`src/rtl/hex_entry_bank_if.sv`:
```
// hex_entry_bank_if
//   Bundles the edit controls and register/cursor outputs of hex_entry_bank.
//   The master modport drives the buttons and edit controls. The slave modport
//   is the editor itself.
//   Optional macro HEX_ENTRY_CLEAR_EN adds the btn_c clear button.
// Signals:
//   en          edit enable
//   sel         register being edited
//   carry_mode  0: digit wraps alone, 1: ripple carry/borrow across register
//   btn_l/r/u/d cursor left/right, digit increment/decrement
//   btn_c       clear selected register (HEX_ENTRY_CLEAR_EN only)
//   regs        flattened registers, reg k at [k*W +: W]
//   cursor      current digit index, 0 = LSD
//   blink       one-hot of cursor
//   changed     one-cycle pulse after a register value changes
interface hex_entry_bank_if #(
    parameter int NUM_REGS = 2,
    parameter int DIGITS   = 8
);
    localparam int W  = 4 * DIGITS;
    localparam int SW = (NUM_REGS > 1) ? $clog2(NUM_REGS) : 1;
    localparam int CW = (DIGITS > 1) ? $clog2(DIGITS) : 1;

    logic                   en;
    logic [SW-1:0]          sel;
    logic                   carry_mode;
    logic                   btn_l;
    logic                   btn_r;
    logic                   btn_u;
    logic                   btn_d;
`ifdef HEX_ENTRY_CLEAR_EN
    logic                   btn_c;
`endif
    logic [NUM_REGS*W-1:0]  regs;
    logic [CW-1:0]          cursor;
    logic [DIGITS-1:0]      blink;
    logic                   changed;

    modport master (
`ifdef HEX_ENTRY_CLEAR_EN
        output btn_c,
`endif
        output en, sel, carry_mode, btn_l, btn_r, btn_u, btn_d,
        input  regs, cursor, blink, changed
    );

    modport slave (
`ifdef HEX_ENTRY_CLEAR_EN
        input  btn_c,
`endif
        input  en, sel, carry_mode, btn_l, btn_r, btn_u, btn_d,
        output regs, cursor, blink, changed
    );
endinterface

```
`src/rtl/hex_entry_bank.sv`:
```
// hex_entry_bank
//   Button-driven hex editor for NUM_REGS registers of DIGITS hex digits each.
//   Presses are edge-detected. The active button (priority L > R > U > D) can
//   auto-repeat after REPEAT_DELAY cycles, then every REPEAT_PERIOD cycles.
//   Setting REPEAT_DELAY = 0 turns auto-repeat off.
//   Optional macro HEX_ENTRY_CLEAR_EN adds btn_c. Its rising edge loads the
//   selected register with RESET_VALUE and homes the cursor. It never repeats.
// Ports:
//   clk  system clock
//   rst  asynchronous active-high reset
//   bus  hex_entry_bank_if.slave. It carries en, sel, carry_mode, the buttons,
//        regs, cursor, blink and changed.
module hex_entry_bank #(
    parameter int                  NUM_REGS      = 2,
    parameter int                  DIGITS        = 8,
    parameter logic [4*DIGITS-1:0] RESET_VALUE   = '0,
    parameter int                  REPEAT_DELAY  = 0,
    parameter int                  REPEAT_PERIOD = 1
) (
    input  logic                   clk,
    input  logic                   rst,
    hex_entry_bank_if.slave        bus
);
    localparam int W       = 4 * DIGITS;
    localparam int CW      = (DIGITS > 1) ? $clog2(DIGITS) : 1;
    localparam int CNT_MAX = (REPEAT_DELAY > REPEAT_PERIOD) ? REPEAT_DELAY : REPEAT_PERIOD;
    localparam int CNTW    = $clog2(CNT_MAX + 1);
`ifdef HEX_ENTRY_CLEAR_EN
    localparam int NB      = 5;
`else
    localparam int NB      = 4;
`endif
    localparam logic [CNTW-1:0] DLY_LD = CNTW'(REPEAT_DELAY);
    localparam logic [CNTW-1:0] PER_LD = CNTW'(REPEAT_PERIOD);

    // Button index equals its bit position in btns.
    localparam logic [1:0] B_D = 2'd0;
    localparam logic [1:0] B_U = 2'd1;
    localparam logic [1:0] B_R = 2'd2;
    localparam logic [1:0] B_L = 2'd3;

    typedef enum logic [1:0] {IDLE, HOLD, REPT} state_t;

    state_t          state_q, state_d;
    logic [CNTW-1:0] cnt_q, cnt_d;
    logic [1:0]      act_q, act_d, act_now;
    logic [NB-1:0]   btns, prev_q, seen_q;
    logic            rise, fire, clr_evt, sel_ok, changed_q, changed_d;
    logic [CW-1:0]   cursor_q, cursor_d;
    logic [W-1:0]    regs_q [NUM_REGS];
    logic [W-1:0]    regs_d [NUM_REGS];

    function automatic logic [W-1:0] step_nibble(input logic [W-1:0] v, input int idx,
                                                 input logic up);
        logic [W-1:0] r;
        r = v;
        r[4*idx +: 4] = up ? (v[4*idx +: 4] + 4'd1) : (v[4*idx +: 4] - 4'd1);
        return r;
    endfunction

    function automatic logic [W-1:0] step_carry(input logic [W-1:0] v, input int idx,
                                                input logic up);
        logic [W-1:0] inc;
        inc = W'(1) << (4 * idx);
        return up ? (v + inc) : (v - inc);
    endfunction

`ifdef HEX_ENTRY_CLEAR_EN
    assign btns = {bus.btn_c, bus.btn_l, bus.btn_r, bus.btn_u, bus.btn_d};
`else
    assign btns = {bus.btn_l, bus.btn_r, bus.btn_u, bus.btn_d};
`endif

    always_comb begin
        state_d   = state_q;
        cnt_d     = cnt_q;
        act_d     = act_q;
        fire      = 1'b0;
        clr_evt   = 1'b0;
        regs_d    = regs_q;
        cursor_d  = cursor_q;
        changed_d = 1'b0;
        sel_ok    = int'(bus.sel) < NUM_REGS;

        if (btns[B_L])      act_now = B_L;
        else if (btns[B_R]) act_now = B_R;
        else if (btns[B_U]) act_now = B_U;
        else                act_now = B_D;

        // seen_q masks a button that has been high since reset. That button
        // has to be sampled low once before it can count as a press.
        rise = |(btns[3:0] & ~prev_q[3:0] & seen_q[3:0]);
`ifdef HEX_ENTRY_CLEAR_EN
        clr_evt = btns[4] & ~prev_q[4] & seen_q[4];
`endif

        // Repeat FSM
        case (state_q)
            IDLE: begin
                // With repeat disabled, only a press out of all-released fires.
                if (rise && (REPEAT_DELAY != 0 || prev_q[3:0] == 4'b0000)) begin
                    fire  = 1'b1;
                    act_d = act_now;
                    if (REPEAT_DELAY != 0) begin
                        cnt_d   = DLY_LD;
                        state_d = HOLD;
                    end
                end
            end
            HOLD, REPT: begin
                if (!btns[act_q]) begin
                    state_d = IDLE;
                end else if (act_now != act_q) begin
                    fire    = 1'b1;
                    act_d   = act_now;
                    cnt_d   = DLY_LD;
                    state_d = HOLD;
                end else if (cnt_q == CNTW'(1)) begin
                    fire    = 1'b1;
                    cnt_d   = PER_LD;
                    state_d = REPT;
                end else begin
                    cnt_d = cnt_q - CNTW'(1);
                end
            end
            default: state_d = IDLE;
        endcase

        // Event effects
        if (bus.en) begin
            if (clr_evt) begin
                cursor_d = '0;
                if (sel_ok) regs_d[bus.sel] = RESET_VALUE;
            end else if (fire) begin
                case (act_now)
                    B_L: cursor_d = (cursor_q == CW'(DIGITS - 1)) ? '0 : cursor_q + CW'(1);
                    B_R: cursor_d = (cursor_q == '0) ? CW'(DIGITS - 1) : cursor_q - CW'(1);
                    default: begin
                        if (sel_ok) begin
                            if (bus.carry_mode)
                                regs_d[bus.sel] = step_carry(regs_q[bus.sel], int'(cursor_q),
                                                             act_now == B_U);
                            else
                                regs_d[bus.sel] = step_nibble(regs_q[bus.sel], int'(cursor_q),
                                                              act_now == B_U);
                        end
                    end
                endcase
            end
        end

        for (int k = 0; k < NUM_REGS; k++) begin
            if (regs_d[k] != regs_q[k]) changed_d = 1'b1;
        end
    end

    always_ff @(posedge clk or posedge rst) begin
        if (rst) begin
            state_q   <= IDLE;
            cnt_q     <= '0;
            act_q     <= B_D;
            prev_q    <= '0;
            seen_q    <= '0;
            cursor_q  <= '0;
            changed_q <= 1'b0;
            for (int k = 0; k < NUM_REGS; k++) regs_q[k] <= RESET_VALUE;
        end else begin
            state_q   <= state_d;
            cnt_q     <= cnt_d;
            act_q     <= act_d;
            prev_q    <= btns;
            seen_q    <= seen_q | ~btns;
            cursor_q  <= cursor_d;
            changed_q <= changed_d;
            regs_q    <= regs_d;
        end
    end

    for (genvar k = 0; k < NUM_REGS; k++) begin : g_out
        assign bus.regs[k*W +: W] = regs_q[k];
    end
    assign bus.cursor  = cursor_q;
    assign bus.blink   = DIGITS'(1) << cursor_q;
    assign bus.changed = changed_q;
endmodule

```
`src/flat_wrapper.sv`:
```
// flat-port wrapper written by rule: the top's interface ports become plain ports
module hex_entry_bank_flat 
#(
    parameter int                  NUM_REGS      = 2,
    parameter int                  DIGITS        = 8,
    parameter logic [4*DIGITS-1:0] RESET_VALUE   = '0,
    parameter int                  REPEAT_DELAY  = 0,
    parameter int                  REPEAT_PERIOD = 1
)
  (clk, rst, bus_en, bus_sel, bus_carry_mode, bus_btn_l, bus_btn_r, bus_btn_u, bus_btn_d, bus_regs, bus_cursor, bus_blink, bus_changed);
  hex_entry_bank_if #(.NUM_REGS(NUM_REGS), .DIGITS(DIGITS)) bus_i ();
  input  logic clk;
  input  logic rst;
  input wire logic [$bits(bus_i.en)-1:0] bus_en;
  input wire logic [$bits(bus_i.sel)-1:0] bus_sel;
  input wire logic [$bits(bus_i.carry_mode)-1:0] bus_carry_mode;
  input wire logic [$bits(bus_i.btn_l)-1:0] bus_btn_l;
  input wire logic [$bits(bus_i.btn_r)-1:0] bus_btn_r;
  input wire logic [$bits(bus_i.btn_u)-1:0] bus_btn_u;
  input wire logic [$bits(bus_i.btn_d)-1:0] bus_btn_d;
  output wire logic [$bits(bus_i.regs)-1:0] bus_regs;
  output wire logic [$bits(bus_i.cursor)-1:0] bus_cursor;
  output wire logic [$bits(bus_i.blink)-1:0] bus_blink;
  output wire logic [$bits(bus_i.changed)-1:0] bus_changed;
  assign bus_i.en = bus_en;
  assign bus_i.sel = bus_sel;
  assign bus_i.carry_mode = bus_carry_mode;
  assign bus_i.btn_l = bus_btn_l;
  assign bus_i.btn_r = bus_btn_r;
  assign bus_i.btn_u = bus_btn_u;
  assign bus_i.btn_d = bus_btn_d;
  assign bus_regs = bus_i.regs;
  assign bus_cursor = bus_i.cursor;
  assign bus_blink = bus_i.blink;
  assign bus_changed = bus_i.changed;
  hex_entry_bank #(.NUM_REGS(NUM_REGS), .DIGITS(DIGITS), .RESET_VALUE(RESET_VALUE), .REPEAT_DELAY(REPEAT_DELAY), .REPEAT_PERIOD(REPEAT_PERIOD)) u_core (.clk(clk), .rst(rst), .bus(bus_i));
endmodule
```
`config.mk`:
```
export PLATFORM = ihp-sg13g2
export DESIGN_NAME = hex_entry_bank_flat
export DESIGN_NICKNAME = d
export VERILOG_FILES = /design/src/rtl/hex_entry_bank_if.sv /design/src/rtl/hex_entry_bank.sv /design/src/flat_wrapper.sv
export SDC_FILE = /design/constraint.sdc
export NUM_CORES = 1
export LEC_CHECK = 0
export BUFFER_PORTS_ARGS = -buffer_cell sg13g2_buf_2
export CAP_MARGIN = 20
export CORE_MARGIN = 24
export CORE_UTILIZATION = 55
export CTS_BUF_LIST = sg13g2_buf_16
export DETAILED_ROUTE_END_ITERATION = 10
export PLACE_DENSITY_LB_ADDON = 0.25
export SETUP_SLACK_MARGIN = 0.05
export SLEW_MARGIN = 20
export SYNTH_ARGS = -nofsm -noshare
export SYNTH_HDL_FRONTEND = slang
export SYNTH_SLANG_ARGS = --single-unit
```
`constraint.sdc`:
```
create_clock -name clk -period 6.6 [get_ports clk]
set_input_delay 1.98 -clock clk [delete_from_list [all_inputs] [get_ports clk]]
set_output_delay 1.98 -clock clk [all_outputs]
set_load 0.02 [all_outputs]
```
==> results of run 1 <==
-- metrics by stage --
stage / worst slack, ns / cells
finish: 1.947 / 932
global route: 1.670 / 932
CTS: 2.019 / 932
detailed placement: 1.788 / 900
global placement: 1.873 / 900
floorplan: 2.676 / 819
-- per-layer routing --
metal	wire length (um)	part of all wire, %	global-route usage (%)
Metal5	2	0.0072	0
Metal4	1508	5.4	0.5965
Metal3	12890	46	15.89
Metal2	13380	48	23.17
-- placed cells by master, fill, tap and decap left out, types with 2 or more instances in the layout --
| cell | netlist | layout |
|---|---|---|
| nor2b_1 | 19 | 19 |
| or4_1 | 4 | 4 |
| buf_2 | 17 | 86 |
| a21oi_1 | 57 | 57 |
| nor4_2 | 2 | 2 |
| inv_1 | 18 | 33 |
| o21ai_1 | 100 | 100 |
| xnor2_1 | 43 | 43 |
| nand4_1 | 5 | 5 |
| and2_1 | 17 | 17 |
| or2_1 | 7 | 7 |
| a21o_1 | 21 | 21 |
| buf_1 | 45 | 68 |
| buf_16 | 2 | 17 |
| and3_1 | 5 | 5 |
| nand2_1 | 105 | 105 |
| dfrbpq_1 | 81 | 81 |
| nand2_2 | 2 | 2 |
| a21oi_2 | 4 | 4 |
| nor3_1 | 23 | 23 |
| nand2b_1 | 18 | 18 |
| nor2_1 | 62 | 62 |
| and3_2 | 2 | 2 |
| mux4_1 | 9 | 9 |
| nand3_1 | 23 | 23 |
| nand3b_1 | 5 | 5 |
| mux2_1 | 64 | 64 |
| a22oi_1 | 17 | 17 |
| a221oi_1 | 12 | 12 |
| nor4_1 | 8 | 8 |
| xor2_1 | 6 | 6 |
| nor3_2 | 2 | 2 |
-- worst max-delay path: stages --
cell	delay [ns]
buf_2	0.12
buf_1	0.21
buf_1	0.21
buf_1	0.20
mux2_1	0.27
inv_1	0.12
o21ai_1	0.11
a221oi_1	0.24
a21o_1	0.17
a221oi_1	0.13
nor4_2	0.23
a221oi_1	0.19
or3_1	0.18
and3_1	0.09
nor3_1	0.16
o21ai_1	0.11
-- cell families after synthesis --
group | Yosys count | synth area share [%]
AND/OR/NAND/NOR | 312 | 22.57
AO/OA/AOI/OAI | 212 | 17.93
buffers and inverters | 91 | 7.069
flip-flops | 81 | 33.53
multiplexers | 74 | 12.88
XOR/XNOR | 49 | 6.011
-- power by group through the flow --
stage | sequential [W] | clock, W | combinational [W]
final | 0.000743 | 0.000553 | 0.000805
after global routing | 0.000747 | 0.000584 | 0.000870
after CTS | 0.000743 | 0.000562 | 0.000789
after detailed placement | 0.000748 | 0 | 0.000783
after global placement | 0.000747 | 0 | 0.000769
after floorplan | 0.000760 | 0 | 0.000597
-- sequential cells by signal (all words and copies together) (netlist names) --
name,count
u_core.cnt_q,1
u_core.seen_q,4
u_core.act_q,2
u_core.prev_q,4
u_core.bus.regs,64
u_core.bus.changed,1
u_core.bus.cursor,3
u_core.state_q,2
-- layout make-up --
type                       instances  area share (%)
sequential                        81           30.01
inverter                          18          0.7410
clock buffer                      17           5.832
clock inverter                    15          0.6175
timing repair buffer             154           9.634
multi-input combinational        647           53.16
-- final timing paths --
check                                       to  slack, ns  depth (start not counted)
max                        u_core.bus.regs[59]       1.95                         16
min reg2reg                 u_core.bus.regs[0]       0.28                          1
max in group asynchronous  u_core.bus.regs[31]       3.47                          6
min                         u_core.bus.regs[0]       0.28                          1
max reg2reg                u_core.bus.regs[42]       3.79                         15
min in group asynchronous   u_core.bus.regs[9]       2.11                          2
==> impl_metrics.ini, run 1 <==
[synthesis]
yosys.area.top_type = dfrbpq_1
synthFlopType = dfrbpq_1
syn_nets = 828
syn_area_per_cell_um2 = 14.45
synthCells = 819
synth_cell_type_count = 39
ys_seq_area_share_pct = 33.53
yosys-top-cells-count = nand2_1 (105), o21ai_1 (100), dfrbpq_1 (81)
yosysMostFrequentCell = nand2_1
synth_top_area_share_pct = 33.53
ys_top_cells_by_area = dfrbpq_1 (34%), mux2_1 (9.8%), o21ai_1 (7.7%)
ys_seq_elements = 81
syn_area_mm2 = 0.01183
ys_warn_count = 1

[final_layout]
num_antenna_cells = 0
layout.nets = 928
fillers = 1107
multi_input_area_mm2 = 0.007029
seq_area_mm2 = 0.003968
layout-drive-gt1-share_pct = 12.66
fin_util_pct = 62.87
area_growth_pct = 11.73
postLayoutCellArea_mm2 = 0.01322

[sta]
relSlewSlack_pct = 71.63
setup_violations = 0
hold_viol_final = 0
rsz0062_at_grt = no
fmaxAchievable_mhz = 214.9
period_needed_ns = 4.653
drv_slew = 0
skew_ns = 0.02578
setup_tns_ns = 0
fin_crit_sh_pct = 70.51
worst_pin_slew_ns = 0.7113
fin_hold_ws_ns = 0.2826
drv_fanout = 1

[worst_setup_path]
critical_path.startpoint = bus_sel
cp.arrival_ns = 4.73
r2r-start = u_core.bus.cursor[0]
critical_path_required_ns = 6.68
startpoint_type = primary input
worst_setup_path_end_kind = flip-flop
crit_fanout = 8
crit_type = in2reg

[floorplan]
die_y_um = 194.7
rows = 38
tapcell.inserted = 0
core_area_mm2 = 0.02103
die_w_um = 194.7
ios = 85
die-area_mm2 = 0.03790
start_util_pct = 56.27

[detailed_routing]
viasPerCell = 6.927
drtPass1Iterations = 4
drt-total-wl_um = 27780
drtIter0Drc = 496
vias = 6456
routedWlPerCell_um = 29.80
route.detailed.drc = 0
antenna_left = 0

[cts]
cts_root_buffer = buf_16
worst_skew_pair.late_latency_ns = 0.23
hold_buffers = 0
cts_post_setup_buffers_inserted = 0
h-tree-depth = 4
clockBufferDepth = 2
cts_inserted_buffers = 17
clk_pin_slew_worst_paths_ns = 0.02
cts.repair.resized = 0
cts_tree = built
cts_num_sinks = 81

[global_routing]
grt_antenna_before_repair = 0
overflow = 0
track_usage_pct = 9.710
grt_pass1_vias = 6321
grt_pass1_wl_um = 43550
grt_max_degree = 17

[placement]
place_hpwl_um = 21820
place_area_mm2 = 0.01237
gp_congestion = 0.5308
port-buffer-count = 84

[pwr]
finalPower_w = 0.002100
swShare_pct = 32.69
power.leakage_nw = 567.7
pwr-share-comb_pct = 38.3
p_sw_w = 0.0006867
p_seq_share_pct = 35.4
internal-power_w = 0.001413
clkPwrFrac_pct = 26.3
power_density_mw_per_mm2 = 158.9
ir_drop_v = 0.002681

[status]
status = finished, violations left
violations = fanout limit

[worst_hold_path]
hold_class = reg2reg
holdCritStartpoint = u_core.bus.regs[0]

[run]
maxCapViolations = 0
Power figures use the tool's default switching activity.
==> run 2, diff against run 1 <==
==> constraint.sdc (replaced) <==
create_clock -name clk -period 4.8 [get_ports clk]
set_input_delay 1.44 -clock clk [delete_from_list [all_inputs] [get_ports clk]]
set_output_delay 1.44 -clock clk [all_outputs]
set_load 0.02 [all_outputs]
==> run 2 against run 1 <==
The flow still finishes with violations (fanout limit). Highest routed layer unchanged. Cell count grew 0.43%. Clock-buffer cell count is the same. Largest cell class unchanged. Sequential power grew 37%. Worst hold slack gained 0.0093 ns. Die area is the same. Power grew 37%. Sequential share of layout area shrank 0.062 points. Global-route usage shrank 0.29 points. Core utilization grew 0.13 points. Register-to-register slack lost 1.9 ns. First-iteration DRC count shrank 21%. Critical endpoint is now u_core.bus.regs[29]. Routed wire length shrank 1.3%.
==> impl_metrics.ini, run 2 (same netlist as run 1, synthesis figures left out) <==
[sta]
setup_violations = 0
hold_viol_final = 0
setup_tns_ns = 0
worst_pin_slew_ns = 0.6839
fin_crit_sh_pct = 83.51
skew_ns = 0.01620
period_needed_ns = 4.008
rsz0062_at_grt = no
relSlewSlack_pct = 72.72
drv_slew = 0
worst_slack_ns = 0.7916
fmaxAchievable_mhz = 249.5
drv_fanout = 1

[worst_setup_path]
rr_worst_depth = 14
startpoint_type = primary input
critPathMaxStageDelay_ns = 0.27
critical_path_required_ns = 4.87
crit_type = in2reg
crit_path_top_delay_cell = mux2_1
cp.arrival_ns = 4.08
crit_fanout = 8
worst_setup_path_end_kind = flip-flop
crit_chain = buf_2 -> buf_1 -> buf_1 -> mux2_1 -> inv_1 -> o21ai_1 -> a221oi_1 -> a21o_1 -> a221oi_1 -> nor4_2 -> a221oi_1 -> a221oi_1 -> and3_1 -> a21o_1 -> a21oi_1
path_common_cell = a221oi_1

[detailed_routing]
viasPerCell = 6.846
wl_metal3_um = 12680
vias = 6408
routedWlPerCell_um = 29.28
antenna_left = 0
drtPass1Iterations = 5
drtIter0Drc = 394
drt-total-wl_um = 27400
route.detailed.drc = 0
wl_metal4_um = 1695
top_layer = Metal5
wl_metal2_um = 13010

[worst_hold_path]
hold_class = reg2reg
min_path_cells = 2

[final_layout]
mostFrequentLayoutCell = nand2_1
area_growth_pct = 11.96
postLayoutCellArea_mm2 = 0.01325
seq_area_mm2 = 0.003968
final_cell_mix = nand2_1 (105), o21ai_1 (100), buf_2 (85)
fillers = 1087
layout.nets = 932
layout-drive-gt1-share_pct = 12.50
largest_register_ffs = 64
num_antenna_cells = 0
multi_input_area_mm2 = 0.007029

[floorplan]
die_y_um = 194.7
start_util_pct = 56.27
ios = 85
tapcell.inserted = 0
rows = 38
die_w_um = 194.7
die-area_mm2 = 0.03790
core_area_mm2 = 0.02103

[cts]
cts.repair.resized = 0
cts_inserted_buffers = 17
cts_tree = built
clk_pin_slew_worst_paths_ns = 0.03
worst_skew_pair.late_latency_ns = 0.22
clockBufferDepth = 2
cts_post_setup_buffers_inserted = 0
h-tree-depth = 4
hold_buffers = 0
cts_root_buffer = buf_16
cts_num_sinks = 81

[pwr]
finalPower_w = 0.002878
ir_drop_v = 0.004235
power.leakage_nw = 568.1
power_density_mw_per_mm2 = 217.2

[global_routing]
track_usage_pct = 9.420
grt_antenna_before_repair = 0
grt_pass1_vias = 6221
overflow = 0
grt_max_degree = 17
grt_pass1_wl_um = 42310

[status]
violations = fanout limit
status = finished, violations left

[placement]
pre_cts_ws_ns = 0.6287
place_area_mm2 = 0.01240
place_hpwl_um = 21720
gp_congestion = 0.5316
port-buffer-count = 84

[run]
maxCapViolations = 0
-- run 2: cell count changes in the layout (fill, tap and decap cells not counted), sizes merged --
| cell | change |
|---|---|
| buf | +4 |
-- run 2: area by class of cell --
type | instances | share of cell area, %
clock buffers | 17 | 5.820
clock inverters | 15 | 0.6163
inverters | 18 | 0.7395
multi-input cells | 647 | 53.05
flip-flops and latches | 81 | 29.95
repair buffers | 158 | 9.819
-- run 2: routing by layer --
metal   GRT usage [%]  vias up
Metal5              0        -
Metal4         0.6080        2
Metal3          15.43      293
Metal2          22.44     2964
Metal1              -     3149
-- run 2: worst paths after layout --
| path | to | slack [ns] | startpoint |
|---|---|---|---|
| min reg2reg | u_core.bus.regs[25] | 0.29 | u_core.bus.regs[25] |
| max in group asynchronous | u_core.bus.regs[63] | 2.49 | rst |
| max | u_core.bus.regs[29] | 0.79 | bus_sel |
| min in group asynchronous | u_core.bus.regs[2] | 1.50 | rst |
| min | u_core.bus.regs[25] | 0.29 | u_core.bus.regs[25] |
| max reg2reg | u_core.bus.regs[29] | 1.87 | u_core.bus.cursor[0] |
-- run 2: power breakdown --
group	total, W	switching, W	internal, W
Sequential	0.00102	0.0000357	0.000983
Clock	0.000756	0.000236	0.000520
Combinational	0.00110	0.000662	0.000440
-- run 2: metrics by stage --
step	hold WS (ns)	instances	util (%)
final	0.2918	936	63.00
after global routing	0.3121	936	63.00
after CTS	0.2898	936	63.00
after detailed placement	0.2819	904	58.95
after global placement	0.2777	904	58.95
after floorplan	0.2623	819	-
-- run 2: worst max-delay path, delay by kind of cell --
| kind | cells | cell delay [ns] |
|---|---|---|
| buffers and inverters | 4 | 0.65 |
| AND/OR/NAND/NOR | 2 | 0.41 |
| AO/OA/AOI/OAI | 8 | 1.29 |
| multiplexers | 1 | 0.27 |
==> run 3, diff against run 2 <==
==> constraint.sdc (replaced) <==
create_clock -name clk -period 3.9 [get_ports clk]
set_input_delay 1.17 -clock clk [delete_from_list [all_inputs] [get_ports clk]]
set_output_delay 1.17 -clock clk [all_outputs]
set_load 0.02 [all_outputs]
==> run 3 against run 2 <==
The run still ends with fanout limit unresolved. Cell count up 0.53%. Clock-buffer cell count unchanged. Worst hold slack worse by 0.0088 ns. Final area up 0.47%. Combinational power up 25%. Power up 23%. Global-route usage up 0.14 points. Routed wire length down 0.14%. Largest power group unchanged.
==> impl_metrics.ini, run 3 (same netlist as run 1, synthesis figures left out) <==
[detailed_routing]
route.detailed.drc = 0
drtPass1Iterations = 5
drt-total-wl_um = 27370
wl_metal4_um = 1456
viasPerCell = 6.871
wl_metal3_um = 12790
wl_metal2_um = 13120
drtIter0Drc = 425
antenna_left = 0
vias = 6466
routedWlPerCell_um = 29.08

[worst_setup_path]
worst_setup_path_end_kind = flip-flop
crit_path_top_delay_cell = a221oi_1
crit_family = compound AO/OA/AOI/OAI gates
crit_chain = buf_2 -> buf_4 -> buf_1 -> mux2_1 -> nand2_1 -> o21ai_1 -> a221oi_1 -> or2_1 -> a221oi_1 -> nor3_1 -> a221oi_1 -> a21o_2 -> nand3b_1 -> a221oi_1 -> nand2b_1
critPathMaxStageDelay_ns = 0.29
path_buf_inv = 3
path_common_cell = a221oi_1
cp.arrival_ns = 3.63
crit_fanout = 8
startpoint_type = primary input
crit_type = in2reg
critical_path_required_ns = 4.00

[floorplan]
start_util_pct = 56.27
die_w_um = 194.7
die-area_mm2 = 0.03790
tapcell.inserted = 0
rows = 38
core_area_mm2 = 0.02103
ios = 85
die_y_um = 194.7

[placement]
dp.cells = 909
pre_cts_ws_ns = 0.1999
port-buffer-count = 84
gp_congestion = 0.5337
place_hpwl_um = 21890
place_area_mm2 = 0.01246

[cts]
worst_skew_pair.late_latency_ns = 0.22
clockBufferDepth = 2
clk_pin_slew_worst_paths_ns = 0.02
hold_buffers = 0
cts_num_sinks = 81
cts_inserted_buffers = 17
cts.repair.resized = 0
cts_root_buffer = buf_16
cts_post_setup_buffers_inserted = 0
h-tree-depth = 4
cts_tree = built

[final_layout]
mostFrequentLayoutCell = nand2_1
area_growth_pct = 12.48
postLayoutCellArea_mm2 = 0.01331
final_cell_mix = nand2_1 (105), o21ai_1 (100), buf_2 (91)
fin_cells = 941
fillers = 1099
num_antenna_cells = 0
fin_util_pct = 63.30
multi_input_area_mm2 = 0.007029
layout-drive-gt1-share_pct = 13.28
layout.nets = 937
largest_register_ffs = 64
seq_area_mm2 = 0.003968

[sta]
worst_pin_slew_ns = 0.7097
rsz0062_at_grt = no
fmaxAchievable_mhz = 283.3
drv_fanout = 1
fin_crit_sh_pct = 90.49
worst_slack_ns = 0.3708
skew_ns = 0.01350
period_needed_ns = 3.529
relSlewSlack_pct = 71.70
setup_violations = 0
hold_viol_final = 0
drv_slew = 0
setup_tns_ns = 0

[status]
status = finished, violations left
violations = fanout limit

[global_routing]
grt_antenna_before_repair = 0
overflow = 0
grt_max_degree = 17
grt_pass1_vias = 6282
track_usage_pct = 9.556
grt_pass1_wl_um = 42700

[pwr]
power_density_mw_per_mm2 = 266.7
ir_drop_v = 0.008175
power.leakage_nw = 560.3

[worst_hold_path]
hold_class = reg2reg

[run]
maxCapViolations = 0
-- run 3: layer usage --
metal	global-route usage, %	part of all wire [%]	up-vias
Metal1	-	-	3169
Metal5	0	0	-
Metal2	22.92	48	3046
Metal4	0.1606	5.3	0
Metal3	15.88	47	251
-- run 3: power breakdown --
part	internal [W]	switching [W]
clock	0.000639	0.000281
combinational	0.000551	0.000822
sequential	0.00121	0.0000463
-- run 3: final timing paths --
path | start | endpoint | slack (ns) | depth (start not counted)
hold reg to reg | u_core.seen_q[0] | u_core.seen_q[0] | 0.28 | 1
setup / recovery | bus_sel | u_core.bus.regs[63] | 0.37 | 15
max in group asynchronous | rst | u_core.bus.regs[51] | 2.07 | 4
setup reg to reg | u_core.bus.cursor[0] | u_core.bus.regs[63] | 1.10 | 14
hold / removal | u_core.seen_q[0] | u_core.seen_q[0] | 0.28 | 1
min in group asynchronous | rst | u_core.state_q[1] | 1.25 | 2
-- run 3: area by class of cell --
type / instances / area share (%)
multi-input combinational: 647 / 52.81
sequential: 81 / 29.81
timing repair buffer: 163 / 10.24
clock buffer: 17 / 5.793
inverter: 18 / 0.7361
clock inverter: 15 / 0.6134
-- run 3: worst register-to-register path, stage delays in order (launching register included) --
cell,delay [ns]
dfrbpq_1,0.22
buf_1,0.17
buf_1,0.18
o21ai_1,0.20
o21ai_1,0.27
o21ai_1,0.13
a221oi_1,0.13
or2_1,0.15
a221oi_1,0.29
nor3_1,0.15
a221oi_1,0.25
a21o_2,0.18
nand3b_1,0.10
a221oi_1,0.17
nand2b_1,0.09
-- run 3: through the flow --
stage,hold WS (ns),total power [W]
2_1_floorplan,0.2623,0.002296
3_3_place_gp,0.2743,0.002576
3_5_place_dp,0.2763,0.002607
4_1_cts,0.2884,0.003542
5_1_grt,0.2936,0.003716
6_report,0.2830,0.003550
